This run uses the ASAP7 PDK with modified .lib files. The gates' delay, capacitance and power values were changed, so the results differ from those of the original ASAP7. The other PDK files (.lef, .gds, wire RC) are unchanged.

<file path="config.mk">
export PLATFORM = asap7
export DESIGN_NAME = min_scan_ctrl
export DESIGN_NICKNAME = d
export VERILOG_FILES = /design/src/rtl/min_scan_ctrl.sv
export SDC_FILE = /design/constraint.sdc
export NUM_CORES = 1
export LEC_CHECK = 0
export BC_NLDM_LIB_FILES = /design/modified/asap7sc7p5t_AO_RVT_FF_nldm_211120.lib /design/modified/asap7sc7p5t_INVBUF_RVT_FF_nldm_220122.lib /design/modified/asap7sc7p5t_OA_RVT_FF_nldm_211120.lib /design/modified/asap7sc7p5t_SIMPLE_RVT_FF_nldm_211120.lib /design/modified/asap7sc7p5t_SEQ_RVT_FF_nldm_220123.lib
export BUFFER_PORTS_ARGS = -buffer_cell BUFx4_ASAP7_75t_R
export CAP_MARGIN = 20
export CELL_PAD_IN_SITES_DETAIL_PLACEMENT = 0
export CELL_PAD_IN_SITES_GLOBAL_PLACEMENT = 1
export CORE_MARGIN = 1
export CORE_UTILIZATION = 35
export CORNER = BC
export DETAILED_ROUTE_END_ITERATION = 8
export HOLD_SLACK_MARGIN = 2.0
export PLACE_DENSITY = 0.81
export SLEW_MARGIN = 15
export SYNTH_ARGS = -nofsm -noshare
export SYNTH_HDL_FRONTEND = slang
export SYNTH_SLANG_ARGS = --single-unit
</file>
<file path="constraint.sdc">
# times in ps, capacitances in fF
create_clock -name clk -period 390 [get_ports clk]
set_input_delay 39 -clock clk [delete_from_list [all_inputs] [get_ports clk]]
set_output_delay 39 -clock clk [all_outputs]
set_load 2 [all_outputs]
</file>
<file path="src/rtl/min_scan_ctrl.sv">
// Minimum-metric scan controller: reads 64 path metrics as 8 groups of 8 and
// tracks the smallest one (lowest state number on ties) for renormalisation.
module min_scan_ctrl #(
    parameter int M = 6
) (
    input  logic             clk,
    input  logic             rst_n,
    input  logic             start,
    input  logic             abort,
    output logic             rd_en,
    output logic [2:0]       grp_addr,
    input  logic [8*(M+1)-1:0] grp_data,
    input  logic [2:0]       sel_idx,
    output logic             busy,
    output logic             done,
    output logic [5:0]       best_state,
    output logic [M:0]       best_metric
);
    localparam int W = M + 1;

    typedef enum logic [1:0] {IDLE, READ, DRAIN, DONE} state_t;

    state_t     state_q, state_d;
    logic [2:0] cnt_q;
    logic       dv_q;
    logic [2:0] dg_q;
    logic [M:0] min_q;
    logic [5:0] min_st_q;

    logic [M:0] cand_metric;
    logic [5:0] cand_state;
    logic       take;
    logic [M:0] nxt_min;
    logic [5:0] nxt_st;

    // Group 0 seeds the running minimum; later groups need a strict win.
    always_comb begin
        cand_metric = grp_data[sel_idx*W +: W];
        cand_state  = {dg_q, sel_idx};
        take        = dv_q && ((dg_q == 3'd0) || (cand_metric < min_q));
        nxt_min     = take ? cand_metric : min_q;
        nxt_st      = take ? cand_state  : min_st_q;
    end

    always_comb begin
        state_d = state_q;
        case (state_q)
            IDLE, DONE: state_d = (start && !abort) ? READ : IDLE;
            READ:       state_d = abort ? IDLE : ((cnt_q == 3'd7) ? DRAIN : READ);
            DRAIN:      state_d = abort ? IDLE : DONE;
            default:    state_d = IDLE;
        endcase
    end

    assign rd_en    = (state_q == READ);
    assign grp_addr = rd_en ? cnt_q : 3'd0;
    assign busy     = (state_q == READ) || (state_q == DRAIN);
    assign done     = (state_q == DONE);

    always_ff @(posedge clk or negedge rst_n) begin
        if (!rst_n) begin
            state_q     <= IDLE;
            cnt_q       <= 3'd0;
            dv_q        <= 1'b0;
            dg_q        <= 3'd0;
            min_q       <= '0;
            min_st_q    <= 6'd0;
            best_state  <= 6'd0;
            best_metric <= '0;
        end else begin
            state_q <= state_d;
            cnt_q   <= (rd_en && !abort) ? cnt_q + 3'd1 : 3'd0;
            dv_q    <= rd_en && !abort;
            dg_q    <= cnt_q;
            if (dv_q) begin
                min_q    <= nxt_min;
                min_st_q <= nxt_st;
            end
            // DRAIN carries the last group's data, so fold it in directly.
            if (state_q == DRAIN && !abort) begin
                best_state  <= nxt_st;
                best_metric <= nxt_min;
            end
        end
    end
endmodule

</file>
<file path="asap7_excerpts/config.mk">
# From asap7/config.mk (excerpt)
# A value set with ?= is a default, which the design's own settings replace.
export DONT_USE_CELLS          = *x1p*_ASAP7* *xp*_ASAP7*
export DONT_USE_CELLS          += SDF* ICG*
export MIN_ROUTING_LAYER       ?= M2
export MIN_CLK_ROUTING_LAYER   ?= M4
export MAX_ROUTING_LAYER       ?= M7
</file>
<file path="asap7_excerpts/tech.lef">
# From asap7/lef/asap7_tech_1x_201209.lef (excerpt)
LAYER M1
  TYPE ROUTING ;
  DIRECTION VERTICAL ;
  PITCH 0.036 ;
  WIDTH 0.018 ;
END M1
LAYER M2
  TYPE ROUTING ;
  DIRECTION HORIZONTAL ;
  WIDTH 0.018 ;
  PITCH 0.045 0.036 ;
END M2
LAYER M3
  TYPE ROUTING ;
  DIRECTION VERTICAL ;
  PITCH 0.036 ;
  WIDTH 0.018 ;
END M3
LAYER M4
  TYPE ROUTING ;
  DIRECTION HORIZONTAL ;
  PITCH 0.048 ;
  WIDTH 0.024 ;
END M4
LAYER M5
  TYPE ROUTING ;
  DIRECTION VERTICAL ;
  PITCH 0.048 ;
  WIDTH 0.024 ;
END M5
LAYER M6
  TYPE ROUTING ;
  DIRECTION HORIZONTAL ;
  PITCH 0.064 ;
  WIDTH 0.032 ;
END M6
LAYER M7
  TYPE ROUTING ;
  DIRECTION VERTICAL ;
  PITCH 0.064 ;
  WIDTH 0.032 ;
  TYPE ROUTING ;
  DIRECTION VERTICAL ;
END M7
# From asap7/lef/asap7sc7p5t_28_R_1x_220121a.lef (excerpt)
SITE asap7sc7p5t
  CLASS CORE ;
  SIZE 0.054 BY 0.270 ;
END asap7sc7p5t
</file>
<file path="asap7_excerpts/setRC.tcl">
# From asap7/setRC.tcl (excerpt)
# Resistance in kohm and capacitance in fF, per um of wire. Final timing uses extracted values instead.
set_layer_rc -layer M2 -resistance 4.62311E-02 -capacitance 1.84542E-01
set_layer_rc -layer M3 -resistance 3.63251E-02 -capacitance 1.53955E-01
set_layer_rc -layer M4 -resistance 2.03083E-02 -capacitance 1.89434E-01
set_layer_rc -layer M5 -resistance 1.93005E-02 -capacitance 1.71593E-01
set_layer_rc -layer M6 -resistance 1.18619E-02 -capacitance 1.76146E-01
set_layer_rc -layer M7 -resistance 1.25311E-02 -capacitance 1.47030E-01
set_wire_rc -signal -resistance 3.23151E-02 -capacitance 1.73323E-01
set_wire_rc -clock -resistance 5.13971E-02 -capacitance 1.44549E-01
</file>
<file path="asap7_excerpts/modified/cells.lib">
/* modified .lib (not the original values) */
/* An excerpt, not the whole library; the values are the modified ones that the flow read. Cells:
   for some kinds of gate, the type with the most instances after synthesis of the first run. Some
   cells of the worst setup path after layout of the first run are included. Delay tables are given
   for some arcs of that path, cut to the rows and columns near its slews and loads. Of an arc's
   conditions, only those that set its delay on the path are kept. Further tables are examples, with
   their first few index points only. All files have the units and conditions of the first.
   Everything else is left out. */
/* /design/modified/asap7sc7p5t_AO_RVT_FF_nldm_211120.lib (modified) */
library (asap7sc7p5t_AO_RVT_FF_nldm_211120) {
  delay_model : table_lookup;
  capacitive_load_unit (1,ff);
  leakage_power_unit : "1pW";
  time_unit : "1ps";
  voltage_unit : "1V";
  input_threshold_pct_fall : 50;
  input_threshold_pct_rise : 50;
  nom_voltage : 0.77;
  output_threshold_pct_fall : 50;
  output_threshold_pct_rise : 50;
  slew_lower_threshold_pct_fall : 10;
  slew_lower_threshold_pct_rise : 10;
  slew_upper_threshold_pct_fall : 90;
  slew_upper_threshold_pct_rise : 90;
  lu_table_template (delay_template_7x7_x1) {
    variable_1 : input_net_transition;
    variable_2 : total_output_net_capacitance;
  }
  cell (AOI21x1_ASAP7_75t_R) {
    area : 0.11664;
    leakage_power () {
      value : 51.7073;
    }
    pin (Y) {
      direction : output;
      function : "(!A1 * !B) + (!A2 * !B)";
      max_capacitance : 23.04;
    }
    pin (A1) {
      direction : input;
      capacitance : 1.26459;
    }
    pin (A2) {
      direction : input;
      capacitance : 1.11157;
    }
    pin (B) {
      direction : input;
      capacitance : 1.26645;
    }
  }
  cell (AOI221x1_ASAP7_75t_R) {
    area : 0.20412;
    pin (Y) {
      direction : output;
      function : "(!A1 * !B1 * !C) + (!A1 * !B2 * !C) + (!A2 * !B1 * !C) + (!A2 * !B2 * !C)";
      max_capacitance : 46.08;
      timing () {
        related_pin : "B1";
        timing_sense : negative_unate;
        timing_type : combinational;
        when : "(A1 * !A2 * B2 * !C)";
        cell_fall (delay_template_7x7_x1) {
          index_1 ("40, 80, 160, 320");
          index_2 ("0.72, 1.44");
          values ( \
            "17.2997, 21.1228", \
            "22.3316, 27.2609", \
            "29.2933, 35.3855", \
            "39.4558, 47.4583" \
          );
        }
      }
    }
    pin (A1) {
      direction : input;
      capacitance : 0.995176;
    }
    pin (A2) {
      direction : input;
      capacitance : 0.948303;
    }
    pin (B1) {
      direction : input;
      capacitance : 0.997619;
    }
    pin (B2) {
      direction : input;
      capacitance : 0.955942;
    }
    pin (C) {
      direction : input;
      capacitance : 0.972408;
    }
  }
}
/* /design/modified/asap7sc7p5t_INVBUF_RVT_FF_nldm_220122.lib (modified) */
library (asap7sc7p5t_INVBUF_RVT_FF_nldm_211120) {
  lu_table_template (delay_template_7x7_x1) {
    variable_1 : input_net_transition;
    variable_2 : total_output_net_capacitance;
  }
  power_lut_template (power_template_7x7_x1) {
    variable_1 : input_transition_time;
    variable_2 : total_output_net_capacitance;
  }
  cell (BUFx2_ASAP7_75t_R) {
    area : 0.0729;
    leakage_power () {
      value : 97.416;
    }
    pin (Y) {
      direction : output;
      function : "A";
      max_capacitance : 92.16;
    }
    pin (A) {
      direction : input;
      capacitance : 0.663598;
    }
  }
  cell (BUFx4_ASAP7_75t_R) {
    area : 0.10206;
    pin (Y) {
      direction : output;
      function : "A";
      max_capacitance : 184.32;
      timing () {
        related_pin : "A";
        timing_sense : positive_unate;
        timing_type : combinational;
        cell_rise (delay_template_7x7_x1) {
          index_1 ("5, 10, 20");
          index_2 ("11.52, 23.04");
          values ( \
            "23.8518, 31.558", \
            "25.4247, 33.1122", \
            "28.2527, 35.957" \
          );
        }
      }
    }
    pin (A) {
      direction : input;
      capacitance : 0.669261;
    }
  }
  cell (INVx1_ASAP7_75t_R) {
    area : 0.04374;
    leakage_power () {
      value : 21.8529;
    }
    pin (Y) {
      direction : output;
      function : "!A";
      max_capacitance : 46.08;
      timing () {
        related_pin : "A";
        timing_sense : negative_unate;
        timing_type : combinational;
        cell_fall (delay_template_7x7_x1) {
          index_1 ("20, 40, 80");
          index_2 ("11.52, 23.04");
          values ( \
            "22.383, 39.6733", \
            "26.5895, 43.8567", \
            "34.4727, 52.0759" \
          );
        }
      }
      internal_power () {
        related_pin : "A";
        rise_power (power_template_7x7_x1) {
          index_1 ("5, 10, 20");
          index_2 ("0.72, 1.44, 2.88");
          values ( \
            "0.212315, 0.218665, 0.223875", \
            "0.204423, 0.208245, 0.212112", \
            "0.20718, 0.208673, 0.209919" \
          );
        }
      }
    }
    pin (A) {
      direction : input;
      capacitance : 1.00506;
    }
  }
}
/* /design/modified/asap7sc7p5t_OA_RVT_FF_nldm_211120.lib (modified) */
library (asap7sc7p5t_OA_RVT_FF_nldm_211120) {
  lu_table_template (delay_template_7x7_x1) {
    variable_1 : input_net_transition;
    variable_2 : total_output_net_capacitance;
  }
  power_lut_template (power_template_7x7_x1) {
    variable_1 : input_transition_time;
    variable_2 : total_output_net_capacitance;
  }
  cell (OA211x2_ASAP7_75t_R) {
    area : 0.11664;
    leakage_power () {
      value : 87.896;
    }
    pin (Y) {
      direction : output;
      function : "(A1 * B * C) + (A2 * B * C)";
      max_capacitance : 92.16;
      timing () {
        related_pin : "A1";
        timing_sense : positive_unate;
        timing_type : combinational;
        cell_fall (delay_template_7x7_x1) {
          index_1 ("10, 20");
          index_2 ("23.04, 46.08, 92.16");
          values ( \
            "36.1755, 54.8224, 91.8542", \
            "37.6425, 56.2823, 93.3094" \
          );
        }
      }
      internal_power () {
        related_pin : "C";
        when : "(!A1 * A2 * B)";
        rise_power (power_template_7x7_x1) {
          index_1 ("5, 10, 20");
          index_2 ("1.44, 2.88");
          values ( \
            "0.273314, 0.280459", \
            "0.27078, 0.277683", \
            "0.267634, 0.273466" \
          );
        }
      }
    }
    pin (A1) {
      direction : input;
      capacitance : 0.800926;
    }
    pin (A2) {
      direction : input;
      capacitance : 0.84422;
    }
    pin (B) {
      direction : input;
      capacitance : 0.646785;
    }
    pin (C) {
      direction : input;
      capacitance : 0.661946;
    }
  }
}
/* /design/modified/asap7sc7p5t_SIMPLE_RVT_FF_nldm_211120.lib (modified) */
library (asap7sc7p5t_SIMPLE_RVT_FF_nldm_250407) {
  lu_table_template (delay_template_7x7) {
    variable_1 : input_net_transition;
    variable_2 : total_output_net_capacitance;
  }
  cell (AND2x2_ASAP7_75t_R) {
    area : 0.08748;
    cell_leakage_power : 102.356;
    leakage_power () {
      value : 102.356;
    }
    pin (Y) {
      direction : output;
      function : "(A * B)";
      max_capacitance : 92.16;
      timing () {
        related_pin : "A";
        timing_sense : positive_unate;
        timing_type : combinational;
        cell_rise (delay_template_7x7) {
          index_1 ("5, 10");
          index_2 ("1.44, 2.88, 5.76");
          values ( \
            "13.1938, 15.453, 19.3501", \
            "14.0745, 16.3315, 20.2235" \
          );
        }
      }
    }
    pin (A) {
      direction : input;
      capacitance : 0.791738;
    }
    pin (B) {
      direction : input;
      capacitance : 0.807815;
    }
  }
  cell (MAJx2_ASAP7_75t_R) {
    area : 0.13122;
    cell_leakage_power : 141.65;
    leakage_power () {
      value : 141.65;
    }
    pin (Y) {
      direction : output;
      function : "(A * B) + (A * C) + (B * C)";
      max_capacitance : 92.16;
      timing () {
        related_pin : "A";
        timing_sense : positive_unate;
        timing_type : combinational;
        cell_rise (delay_template_7x7) {
          index_1 ("5, 10");
          index_2 ("1.44, 2.88");
          values ( \
            "19.9275, 23.0106", \
            "21.6594, 24.7377" \
          );
        }
      }
    }
    pin (A) {
      direction : input;
      capacitance : 0.917524;
    }
    pin (B) {
      direction : input;
      capacitance : 1.73847;
    }
    pin (C) {
      direction : input;
      capacitance : 1.49711;
    }
  }
  cell (NAND2x1_ASAP7_75t_R) {
    area : 0.08748;
    cell_leakage_power : 43.8137;
    leakage_power () {
      value : 43.8137;
    }
    pin (Y) {
      direction : output;
      function : "(!A) + (!B)";
      max_capacitance : 46.08;
      timing () {
        related_pin : "A";
        timing_sense : negative_unate;
        timing_type : combinational;
        cell_rise (delay_template_7x7) {
          index_1 ("5, 10");
          index_2 ("0.72, 1.44");
          values ( \
            "5.42846, 6.83004", \
            "6.57579, 7.98574" \
          );
        }
      }
    }
    pin (A) {
      direction : input;
      capacitance : 1.38109;
    }
    pin (B) {
      direction : input;
      capacitance : 1.3831;
    }
  }
  cell (NOR2x1_ASAP7_75t_R) {
    area : 0.08748;
    cell_leakage_power : 29.8174;
    leakage_power () {
      value : 29.8174;
    }
    pin (Y) {
      direction : output;
      function : "(!A * !B)";
      max_capacitance : 46.08;
    }
    pin (A) {
      direction : input;
      capacitance : 1.07855;
    }
    pin (B) {
      direction : input;
      capacitance : 1.09315;
    }
  }
  cell (NOR2x2_ASAP7_75t_R) {
    area : 0.1458;
    pin (Y) {
      direction : output;
      function : "(!A * !B)";
      max_capacitance : 92.16;
      timing () {
        related_pin : "B";
        timing_sense : negative_unate;
        timing_type : combinational;
        cell_rise (delay_template_7x7) {
          index_1 ("40, 80, 160");
          index_2 ("23.04, 46.08");
          values ( \
            "41.3487, 68.2506", \
            "52.6246, 80.1776", \
            "68.6752, 102.74" \
          );
        }
      }
    }
    pin (A) {
      direction : input;
      capacitance : 2.08723;
    }
    pin (B) {
      direction : input;
      capacitance : 2.20431;
    }
  }
  cell (OR3x1_ASAP7_75t_R) {
    area : 0.08748;
    cell_leakage_power : 54.605;
    leakage_power () {
      value : 54.605;
    }
    pin (Y) {
      direction : output;
      function : "(A) + (B) + (C)";
      max_capacitance : 46.08;
      timing () {
        related_pin : "C";
        timing_sense : positive_unate;
        timing_type : combinational;
        cell_fall (delay_template_7x7) {
          index_1 ("5, 10");
          index_2 ("1.44, 2.88");
          values ( \
            "23.8773, 28.4347", \
            "24.8225, 29.3788" \
          );
        }
      }
    }
    pin (A) {
      direction : input;
      capacitance : 0.843267;
    }
    pin (B) {
      direction : input;
      capacitance : 0.791011;
    }
    pin (C) {
      direction : input;
      capacitance : 0.833686;
    }
  }
  cell (TIEHIx1_ASAP7_75t_R) {
    area : 0.04374;
    cell_leakage_power : 1.08106;
    leakage_power () {
      value : 1.08106;
    }
    pin (H) {
      direction : output;
      function : "1";
    }
  }
  cell (XOR2x2_ASAP7_75t_R) {
    area : 0.16038;
    cell_leakage_power : 152.988;
    leakage_power () {
      value : 152.988;
    }
    pin (Y) {
      direction : output;
      function : "(A * !B) + (!A * B)";
      max_capacitance : 92.16;
      timing () {
        related_pin : "A";
        timing_sense : non_unate;
        timing_type : combinational;
        cell_rise (delay_template_7x7) {
          index_1 ("5, 10, 20");
          index_2 ("1.44, 2.88, 5.76");
          values ( \
            "17.1338, 19.0513, 22.3156", \
            "18.2221, 20.1427, 23.4064", \
            "20.1149, 22.0372, 25.3028" \
          );
        }
      }
    }
    pin (A) {
      direction : input;
      capacitance : 1.27466;
    }
    pin (B) {
      direction : input;
      capacitance : 1.38463;
    }
  }
}
/* /design/modified/asap7sc7p5t_SEQ_RVT_FF_nldm_220123.lib (modified) */
library (asap7sc7p5t_SEQ_RVT_FF_nldm_220123) {
  lu_table_template (delay_template_7x7) {
    variable_1 : input_net_transition;
    variable_2 : total_output_net_capacitance;
  }
  power_lut_template (passive_power_template_7x1) {
    variable_1 : input_transition_time;
  }
  cell (DFFASRHQNx1_ASAP7_75t_R) {
    area : 0.37908;
    leakage_power () {
      value : 141.097;
    }
    pin (QN) {
      direction : output;
      function : "IQN";
      max_capacitance : 46.08;
      timing () {
        related_pin : "CLK";
        timing_sense : non_unate;
        timing_type : rising_edge;
        cell_rise (delay_template_7x7) {
          index_1 ("5, 10");
          index_2 ("0.72, 1.44, 2.88");
          values ( \
            "42.8549, 46.9519, 53.7143", \
            "44.6124, 48.7212, 55.4867" \
          );
        }
      }
    }
    pin (CLK) {
      direction : input;
      capacitance : 0.719507;
      internal_power () {
        when : "(!D * !RESETN * !SETN * !QN)";
        rise_power (passive_power_template_7x1) {
          index_1 ("5, 10");
          values ( \
            "0.43485, 0.428558" \
          );
        }
      }
    }
    pin (D) {
      direction : input;
      capacitance : 0.891503;
    }
    pin (RESETN) {
      direction : input;
      capacitance : 1.14816;
    }
    pin (SETN) {
      direction : input;
      capacitance : 1.66518;
    }
    ff (IQN,IQNN) {
      clear : "!SETN";
      clocked_on : "CLK";
      next_state : "!D";
      preset : "!RESETN";
    }
  }
}
</file>
(results with the modified .lib)
Word-level counts from Yosys, hierarchy flattened
Cells that the tools add are included.
- output and inout port bits: 19
- ROM bits: 0
- register bits after elaboration: 35
- latch bits: 0
- word-level logic and storage cells: 35
- memories kept: 0
- memory bits (writable): 0
- $lt $le $gt $ge: 1
- multipliers: 1
- bitwise operators: 0
- muxes and demuxes: 9
- add/subtract/negate cells: 1
- equality and inequality tests: 4
- shift operators: 1
- divide/modulo/power cells: 0
- reductions and logical operators: 10
- operators by type and width (cell ; number):
    $shiftx 56x7->7 ; 1
    $lt 7x7->1 ; 1
    $mux 7 ; 1
    $mul 3x3->6 const B ; 1
    $mux 2 ; 3
    $mux 3 ; 2
    $mux 6 ; 1
    $pmux 2 s3 ; 1
    $eq 2x2->1 const B ; 2
    $logic_and 1x1->1 ; 4
    $add 3x1->3 const B ; 1
    $eq 3x3->1 const B ; 1
    $logic_not 3->1 ; 1
    $eq 2x1->1 const B ; 1
    $logic_not 2->1 ; 1
    $logic_or 1x1->1 ; 2
    $reduce_or 2->1 ; 1
    $logic_not 1->1 ; 1
    $mux 1 ; 1

Logic depth before layout (Yosys ltp)
Gate-level depths: netlist of the first run.
- word-level depth: 6
- mapped depth: 12

Worst setup path before layout of the first run
Ideal clock, no wire load.
- path type: input to register
- start: input port sel_idx[1]
- end: register min_q[4]
- arrival: 246.2 ps
- path buffers: 4
- slack: 126.0 ps
- stages: 10
- data required time: 372.3 ps
- cells stage by stage: BUFx3 -> BUFx2 -> OR3x1 -> AO33x2 -> OR4x1 -> OA211x2 -> BUFx6f -> BUFx2 -> OA21x2 -> AOI21x1
- cells in the longest elaborated chain, start to end: 6
- RTL lines (element ; line ; RTL):
    start, declared ; 13 ; input logic [2:0] sel_idx,
    $mul 3x3->6 (*) ; 38 ; cand_metric = grp_data[sel_idx*W +: W];
    $shiftx 56x7->7 (*) ; 38 ;
    $lt 7x7->1 ; 40 ; take = dv_q && ((dg_q == 3'd0) || (cand_metric < min_q));
    $logic_or 1x1->1 ; 40 ;
    $logic_and 1x1->1 ; 40 ;
    $mux 7 (*) ; 41 ; nxt_min = take ? cand_metric : min_q;
    end signal, assigned ; 76 ; min_q <= nxt_min;
    end, declared ; 27 ; logic [M:0] min_q;
Every way passes the cells marked *; elsewhere a longest branch is shown, timed or not.
A chain may end at the register's enable or synchronous reset.

Final worst setup path of the first run
- start: input port sel_idx[2]
- end: register best_metric[5]
- cells in the longest elaborated chain, start to end: 6
- RTL lines (element ; line ; RTL):
    $mul 3x3->6 (*) ; 38 ;
    $shiftx 56x7->7 (*) ; 38 ;
    $lt 7x7->1 ; 40 ;
    $logic_or 1x1->1 ; 40 ;
    $logic_and 1x1->1 ; 40 ;
    $mux 7 (*) ; 41 ;
    end signal, assigned ; 82 ; best_metric <= nxt_min;
    end, declared ; 17 ; output logic [M:0] best_metric
Marked as above.

The excerpt's cells in the synthesized netlist of the first run
- instances and area (cell ; number ; total area (um^2)):
    INVx1 ; 54 ; 2.362
    OA211x2 ; 42 ; 4.899
    DFFASRHQNx1 ; 35 ; 13.268
    AND2x2 ; 27 ; 2.362
    NAND2x1 ; 24 ; 2.100
    BUFx2 ; 14 ; 1.021
    AOI21x1 ; 13 ; 1.516
    OR3x1 ; 12 ; 1.050
    AOI221x1 ; 10 ; 2.041
    NOR2x1 ; 3 ; 0.262
    XOR2x2 ; 2 ; 0.321
    MAJx2 ; 2 ; 0.262
    NOR2x2 ; 1 ; 0.146
    TIEHIx1 ; 1 ; 0.044
    other types (16) ; 72 ; 8.252
    total ; 312 ; 39.905

Worst setup path after layout of the first run, arc by arc
Extracted parasitics: loads include the wires, and delays are computed at the effective capacitance, not at the whole load.
- path type: input to register
- input arrival: 39.0 ps
- arcs (cell ; pins ; edge in and out ; wire delay to the input (ps) ; slew at the input (ps) ; fanout ; load (fF) ; cell delay (ps) ; output arrival (ps)):
    BUFx4 ; A->Y ; rise->rise ; 0.1 ; 0.2 ; 16 ; 15.09 ; 23.9 ; 62.9
    INVx1 ; A->Y ; rise->fall ; 2.0 ; 28.5 ; 15 ; 13.81 ; 26.4 ; 91.3
    OA211x2 ; C->Y ; fall->fall ; 2.4 ; 50.1 ; 1 ; 0.94 ; 28.3 ; 122.0
    OR3x1 ; C->Y ; fall->fall ; 0.1 ; 7.2 ; 3 ; 2.82 ; 28.6 ; 150.6
    AO33x2 ; B1->Y ; fall->fall ; 0.2 ; 21.4 ; 1 ; 0.95 ; 28.9 ; 179.7
    OR4x1 ; D->Y ; fall->fall ; 0.1 ; 9.2 ; 1 ; 0.89 ; 28.7 ; 208.5
    OA211x2 ; A1->Y ; fall->fall ; 0.1 ; 11.5 ; 27 ; 28.18 ; 37.4 ; 246.0
    NOR2x2 ; B->Y ; fall->rise ; 5.3 ; 59.7 ; 26 ; 31.92 ; 54.9 ; 306.1
    AOI221x1 ; B1->Y ; rise->fall ; 7.0 ; 100.6 ; 1 ; 1.06 ; 26.6 ; 339.7
- arrival: 339.8 ps
- data required time: 421.0 ps
- slack: 81.1 ps

(results with the modified .lib)
==> flow_summary.toml, run 1 <==
[clock_network]
numCtsBuffers = 5
root_buffer = "BUFx4"
htree_levels = 2
clockBufferDepth = 2
clkTransAtPathRegs_ps = 18
cts_resized = 0
clk_latency_ps = 41
tritoncts = "built"
cts_sinks = 35
cts_setup_buffers = 0

[grt]
grt_pass1_wl_mm = 1.368
grt_pass1_vias = 2984
grt_start_max_net_pins = 50
gr-total-overflow = 0
grt_usage_pct = 6.264

[logic_synthesis]
yosysUniqueCellTypes = 30
yosysWarnings = 1
yosys.area.top_type = "DFFASRHQNx1"
synth_top_area_share_pct = 33.25
syn_area_um2 = 39.91
yosys-top-cells-count = "INVx1 (54), OA211x2 (42), DFFASRHQNx1 (35), AND2x2 (27), NAND2x1 (24)"
syn_inst = 312
ys_async_sr_fraction_pct = 100.0
avgSynthCellArea_um2 = 0.1279
yosysSeqAreaShare_pct = 33.25
ys.flop_type = "DFFASRHQNx1"
ys_seq_elements = 35
synth_area_leaders = "DFFASRHQNx1 (33%), OA211x2 (12%), AND2x2 (5.9%), INVx1 (5.9%), NAND2x1 (5.3%)"
synthMostInstantiatedCell = "INVx1"

[detailed_routing]
m3_length_um = 349
routed_wl_um = 811
wl_per_cell_um = 1.645
vias = 3078
drtPass1Iterations = 4
drt-vias-per-instance = 6.243
ant_nets = 0
wl_m2_um = 333
drc = 0
wl_m4_um = 100
drt-initial-drc-count = 123

[setup_path]
crit_slowest_cell = "NOR2x2"
path_common_cell = "OA211x2"
criticalPathCategory = "input pin to flip-flop"
crit_chain = "BUFx4 -> INVx1 -> OA211x2 -> OR3x1 -> AO33x2 -> OR4x1 -> OA211x2 -> NOR2x2 -> AOI221x1"
crit_path_end_kind = "flip-flop"
crit_path_start_kind = "input pin"
cpPeakStageDelay_ps = 55
cp.required_ps = 421
path_max_fanout = 27
critPathArrivalTime_ps = 340
critPathTopFamily = "compound AO/OA/AOI/OAI gates"
cp.buffers_inverters = 2

[layout]
nFillCells = 628
num_antenna_cells = 0
multi_input_area_um2 = 22.37
finalInstanceArea_um2 = 51.10
synthToLayoutAreaGrowth_pct = 28.06
fin_nets = 477
drive_above_1_share_pct = 47.23
regArea_um2 = 13.27

[pwr]
power.density_nw_per_um2 = 11480
leakage_uw = 0.02650
total_power_uw = 586.7
ir_drop_mv = 3.099

[min_path]
hold_path_class = "input pin to asynchronous set/reset pin"

[timing]
min_period_ps = 308.9
slew_headroom_pct = 57.57
clock_skew_ps = 2.749
tns_ps = 0
finalSetupViolCount = 0
period_share_pct = 79.20
hold_viol_final = 0
max_freq_mhz = 3238
worstMarginPinSlew_ps = 135.8
drv_slew = 0
rsz0062_at_grt = "false"

[placement]
io_buffers = 81
dp_hpwl_um = 652.4
gp_congestion = 0.5398
detailed_place.area_um2 = 50.13

[floorplanning]
num_rows = 39
die_y_um = 12.68
dieArea_um2 = 160.7
die_w_um = 12.68
initial_core_util_pct = 35.62
core_um2 = 112.0
pin_count = 82

[job]
max_cap_violations = 0

[outcome]
outcome = "finished clean"
timing repair:
action / 4_1_cts / 5_1_grt
hold endpoints to repair: 0 / 3
hold buffers: 0 / 1
endpoints found under the setup margin: 0 / 0
final cells by class:
| type | count | share of cell area (%) |
|---|---|---|
| clock buffers | 8 | 1.769 |
| inverters | 55 | 4.736 |
| multi-input cells | 200 | 43.77 |
| flip-flops and latches | 35 | 25.96 |
| well taps | 78 | 4.451 |
| tie cells | 35 | 2.996 |
| repair buffers | 82 | 16.32 |
path summary, 6_finish.rpt:
kind	start	cells after the start	slack, ps	endpoint
hold / removal	rst_n	2	10	cnt_q[2]
min in group clk	abort	3	16	state_q[0]
hold reg to reg	cnt_q[2]	1	44	dg_q[2]
setup reg to reg	min_q[3]	6	117	best_metric[5]
setup / recovery	sel_idx[2]	9	81	best_metric[5]
max in group asynchronous	rst_n	2	348	min_st_q[1]
layer usage:
layer / track usage (%) / part of all wire (%)
M6: 0 / 0
M2: 14.80 / 41
M5: 1.952 / 3.3
M4: 3.190 / 12
M7: 0 / 0
M3: 11.09 / 43
per-stage QoR:
step,hold slack (ps),instances,setup slack [ps],utilization [%]
floorplan,19.39,346,126.0,-
global placement,43.81,484,51.39,44.75
detailed placement,44.42,484,45.74,44.75
CTS,4.455,492,86.28,45.56
global route,11.64,493,72.90,45.62
finish,10.34,493,81.13,45.62
layout by cell type, fill, tap and decap left out, drive strengths merged, types with 5 or more instances in the layout:
| master | n |
|---|---|
| BUF | 90 |
| INV | 55 |
| OA211 | 42 |
| DFFASRHQN | 35 |
| TIEHI | 35 |
| AND2 | 27 |
| NAND2 | 24 |
| OA21 | 20 |
| AOI21 | 13 |
| OR3 | 12 |
| AOI221 | 10 |
| AND3 | 9 |
| AO21 | 9 |
| OAI21 | 6 |
| AOI211 | 5 |
sequential cells by signal (all words and copies together), names as in the netlist:
name,count
best_state,6
state_q,2
best_metric,7
dv_q,1
min_st_q,6
min_q,7
cnt_q,3
dg_q,3
cell families (layout without fill, tap and decap cells):
| kind of cell | Yosys count | in the layout | share of synthesized area, % |
|---|---|---|---|
| buffers and inverters | 76 | 145 | 10.60 |
| other | 1 | 35 | 0.1096 |
| adders and majority gates | 2 | 2 | 0.6577 |
| and+or+nand+nor | 81 | 81 | 17.94 |
| xor gates and xnor gates | 2 | 2 | 0.8038 |
| DFF | 35 | 35 | 33.25 |
| AOI/OAI and AO/OA | 115 | 115 | 36.65 |
power breakdown:
part           switching, uW  internal [uW]  total, uW  leakage (uW)
sequential              30.6            201        232       0.00309
clock                   56.7           84.7        141      0.000804
combinational            103            111        213        0.0226
total                    190            397        587        0.0265
(Power assumes the default switching activity.)
==> inputs of run 2 (changes only) <==
- ABC_AREA: not set -> 1
- clock period: 390 -> 300 ps (I/O delays scaled with it)
(results with the modified .lib)
==> run 2 against run 1 <==
Compared with the run above: core utilization shrank 0.60 points; via count shrank 0.49%; flip-flop and latch count is the same; combinational power grew 43%; critical endpoint unchanged; largest cell class unchanged.
==> flow_summary.toml, run 2 <==
[clock_network]
root_buffer = "BUFx4"
cts_sinks = 35
numCtsBuffers = 5
clockBufferDepth = 2
clk_latency_ps = 42
cts_setup_buffers = 0
cts_resized = 0
clkTransAtPathRegs_ps = 21
htree_levels = 2
tritoncts = "built"

[timing]
drv_slew = 0
clock_skew_ps = 3.430
tns_ps = 0
min_period_ps = 242.8
worstMarginPinSlew_ps = 121.7
period_share_pct = 80.93
hold_viol_final = 0
slew_headroom_pct = 61.98
rsz0062_at_grt = "false"
finalSetupViolCount = 0
max_freq_mhz = 4119

[grt]
grt_start_max_net_pins = 36
busiest_layer = "M3"
grt_usage_pct = 6.417
grt_pass1_vias = 3170
gr-total-overflow = 0
m3_usage_pct = 14.18
grt_use_m2_pct = 13.01
use_m4_pct = 2.010
grt_pass1_wl_mm = 1.401

[logic_synthesis]
ys_async_sr_fraction_pct = 100.0
yosys-top-cells-count = "OAI21x1 (68), INVx1 (55), NAND2x1 (53), NOR2x1 (49), DFFASRHQNx1 (35)"
synthMostInstantiatedCell = "OAI21x1"
yosysUniqueCellTypes = 24
syn_inst = 340
synth_area_leaders = "DFFASRHQNx1 (31%), OAI21x1 (19%), NAND2x1 (11%), NOR2x1 (10%), NAND3x1 (6.8%)"
ys_seq_elements = 35
yosysWarnings = 1
synth_top_area_share_pct = 31.18
yosysSeqAreaShare_pct = 31.18
ys.flop_type = "DFFASRHQNx1"
syn_area_um2 = 42.56
avgSynthCellArea_um2 = 0.1252
yosys.area.top_type = "DFFASRHQNx1"

[floorplanning]
core_um2 = 118.4
die_y_um = 13.03
die_w_um = 13.03
dieArea_um2 = 169.7
pin_count = 82
initial_core_util_pct = 35.95
num_rows = 40

[setup_path]
criticalPathCategory = "input pin to flip-flop"
cp.required_ps = 326
crit_path_end_kind = "flip-flop"
path_max_fanout = 28
crit_path_start_kind = "input pin"
critPathArrivalTime_ps = 268
r2r_slack_ps = 77

[pwr]
power.density_nw_per_um2 = 12980
leakage_uw = 0.02330
ir_drop_mv = 5.498

[placement]
dp.cells = 521
io_buffers = 81
detailed_place.area_um2 = 52.49
gp_congestion = 0.5249
dp_hpwl_um = 712.8

[layout]
synthToLayoutAreaGrowth_pct = 25.25
fin_nets = 512
final_cell_mix = "BUFx4 (86), OAI21x1 (68), INVx1 (55)"
finalInstanceArea_um2 = 53.30
top_regs = "best_metric: 7 flops, min_q: 7 flops"
layout_commonest_cell = "BUFx4"
regArea_um2 = 13.27
multi_input_area_um2 = 23.74
drive_above_1_share_pct = 26.89
num_antenna_cells = 0
nFillCells = 666
instances_no_fill = 530

[min_path]
hold_path_class = "input pin to asynchronous set/reset pin"

[detailed_routing]
routed_wl_um = 861
drt-vias-per-instance = 5.779
drtPass1Iterations = 3
wl_per_cell_um = 1.625
ant_nets = 0
vias = 3063
drc = 0
drt-initial-drc-count = 30

[job]
max_cap_violations = 0

[outcome]
outcome = "finished clean"
[run 2: cell families (layout without fill, tap and decap cells)]
logic type,count (synthesis),after routing,synth area share (%)
simple gates,132,132,30.49
compound gates,92,92,24.53
buf+inv,78,154,12.95
flops,35,35,31.18
xor+xnor,2,2,0.7537
other cells,1,35,0.1028
[run 2: worst paths after layout]
kind / start / end / depth (start not counted)
max: sel_idx[0] / best_metric[5] / 14
min: rst_n / cnt_q[2] / 2
max reg2reg: min_q[4] / best_metric[5] / 8
min reg2reg: best_metric[1] / best_metric[1] / 3
max in group asynchronous: rst_n / min_q[1] / 2
min in group clk: abort / cnt_q[0] / 3
[run 2: timing repair]
| item | in CTS | in global routing |
|---|---|---|
| endpoints found under the setup margin | 0 | 0 |
| hold endpoints to repair | 35 | 0 |
| hold buffers | 1 | 0 |
[run 2: final cells by class]
cell class	count	share of cell area (%)
well taps	80	4.376
inverters	58	4.978
flip-flops and latches	35	24.89
repair buffers	88	16.96
clock buffers	5	0.9573
clock inverters	3	0.4376
multi-input cells	226	44.53
tie cells	35	2.872
[run 2: worst max-delay path: stages]
cell     delay, ps
BUFx4           29
INVx4           23
NOR2x1          20
NOR2x1          13
OAI21x1          8
NAND2x1         14
NOR2x1          10
AOI21x1         15
INVx1            6
NAND2x1          8
OAI21x1         35
NAND3x1         19
NAND2x1         10
OAI21x1          7
[run 2: per-stage QoR]
step                hold WS, ps  util (%)  setup WS [ps]  power, uW
CTS                       3.839     45.02          65.29      696.3
floorplan                 10.39         -          76.74      487.8
global route              3.031     45.02          52.92      713.5
global placement          41.80     44.34          26.26      539.3
finish                    3.325     45.02          57.21      692.0
detailed placement        41.83     44.34          22.11      541.6
[run 2: per-layer routing]
layer | routed length (um) | share of wire (%)
M2 | 286 | 33
M4 | 61 | 7.1
M5 | 55 | 6.4
M3 | 457 | 53
M7 | 0 | 0
M6 | 0 | 0
[run 2: power by group]
| group | switching [uW] | internal [uW] | leakage [uW] |
|---|---|---|---|
| Clock | 86.1 | 70.4 | 0.000535 |
| Sequential | 31.0 | 200 | 0.00282 |
| Combinational | 169 | 136 | 0.0199 |
==> inputs of run 3 (changes only) <==
- PLACE_DENSITY: 0.81 -> 0.83
- clock period: 300 -> 210 ps (I/O delays scaled with it)
(results with the modified .lib)
==> run 3 against run 2 <==
Compared with the run above: via count up 5.3%; highest routed layer unchanged; count of clock-buffer cells in the layout up 1; clock power up 49%.
==> flow_summary.toml, run 3 (same netlist as run 2, synthesis figures left out) <==
[layout]
top_regs = "best_metric: 7 flops, min_q: 7 flops"
nFillCells = 624
final_cell_mix = "BUFx4 (86), OAI21x1 (68), INVx1 (55)"
layout_commonest_cell = "BUFx4"
synthToLayoutAreaGrowth_pct = 33.68
num_antenna_cells = 0
drive_above_1_share_pct = 32.16
finalInstanceArea_um2 = 56.89
fin_nets = 547
instances_no_fill = 565

[setup_path]
cp-startpoint = "state_q[0]"
path_max_fanout = 6
crit_path_start_kind = "flip-flop"
cp.required_ps = 189
crit_path_end_kind = "output pin"
crit_end = "grp_addr[0]"
r2r_slack_ps = 19
worstRegToRegCells = 9
reg2reg_to = "best_state[1]"
regToRegStartpoint = "min_q[4]"
critPathArrivalTime_ps = 171
criticalPathCategory = "flip-flop to output pin"

[floorplanning]
die_w_um = 13.03
pin_count = 82
die_y_um = 13.03
core_um2 = 118.4
num_rows = 40
dieArea_um2 = 169.7
initial_core_util_pct = 35.95

[clock_network]
clkTransAtPathRegs_ps = 20
clk_latency_ps = 41
clockBufferDepth = 2
root_buffer = "BUFx4"
htree_levels = 2
tritoncts = "built"
numCtsBuffers = 5
cts_sinks = 35

[placement]
detailed_place.area_um2 = 55.74
gp_congestion = 0.5330
io_buffers = 81
dp.cells = 552
dp_hpwl_um = 733
pre_cts_slack_ps = -15.86

[timing]
period_share_pct = 91.59
finalSetupViolCount = 0
tns_ps = 0
clock_skew_ps = 2.804
max_freq_mhz = 5199
layout_setup_ws_ps = 17.65
rsz0062_at_grt = "false"
drv_slew = 0
worstMarginPinSlew_ps = 103.1
slew_headroom_pct = 67.78
hold_viol_final = 0
min_period_ps = 192.3

[detailed_routing]
wl_m4_um = 48
drt-initial-drc-count = 22
ant_nets = 0
wl_per_cell_um = 1.526
drt-vias-per-instance = 5.708
m3_length_um = 431
drtPass1Iterations = 3
routed_wl_um = 862
vias = 3225
drc = 0
wl_m2_um = 313

[pwr]
ir_drop_mv = 7.506
total_power_uw = 1040
leakage_uw = 0.02730
power.density_nw_per_um2 = 18280

[grt]
grt_usage_pct = 6.434
grt_pass1_vias = 3310
gr-total-overflow = 0
grt_pass1_wl_mm = 1.418
grt_start_max_net_pins = 29

[min_path]
hold_path_class = "input pin to flip-flop"
min_from = "abort"

[job]
max_cap_violations = 0

[outcome]
outcome = "finished clean"
==> run 3: how the worst min path moves through the flow <==
stage / cells after the start / slack [ps] / to
final: 4 / 6 / cnt_q[0]
after global routing: 4 / 7 / cnt_q[0]
after CTS: 4 / 6 / cnt_q[0]
after detailed placement: 1 / 33 / state_q[0]
after global placement: 1 / 33 / state_q[0]
after floorplan: 0 / 1 / best_metric[0]
==> run 3: cell type report <==
type                    count  area [um^2]  share of cell area [%]
clock inverters             2       0.1312                  0.2307
tie cells                  35        1.531                   2.691
clock buffers               6       0.6561                   1.153
multi-input cells         226        23.74                   41.72
repair buffers            123        12.57                   22.09
flip-flops and latches     35        13.27                   23.32
well taps                  80        2.333                   4.100
inverters                  58        2.668                   4.690
==> run 3: layer usage <==
metal  vias to the layer above  share of wire [%]  GRT usage [%]
M6                           0                  0              0
M3                         141                 50          13.01
M1                        1313                  -              -
M2                        1686                 36          13.99
M7                           -                  0              0
M5                           0                8.0          2.546
M4                          85                5.6          1.938
==> run 3: timing repair <==
item                      in CTS  in global routing
setup buffers                  0                  0
hold endpoints to repair      37                  0
hold buffers                   5                  0
gates resized for setup        0                  0
==> run 3: per-stage QoR <==
| stage | utilization (%) | hold WS [ps] |
|---|---|---|
| 3_3_place_gp | 47.08 | 33.00 |
| 5_1_grt | 48.05 | 6.522 |
| 2_1_floorplan | - | 1.392 |
| 6_report | 48.05 | 6.443 |
| 4_1_cts | 48.05 | 5.606 |
| 3_5_place_dp | 47.08 | 32.80 |
==> run 3: critical path, stage by stage (launching register included) <==
cell,delay [ps]
DFFASRHQNx1,74
INVx1,18
AND3x1,19
BUFx4,18
==> run 3: power breakdown <==
part / internal [uW] / switching (uW)
registers: 286 / 41.3
clock network: 120 / 113
logic: 231 / 249
total: 636 / 404
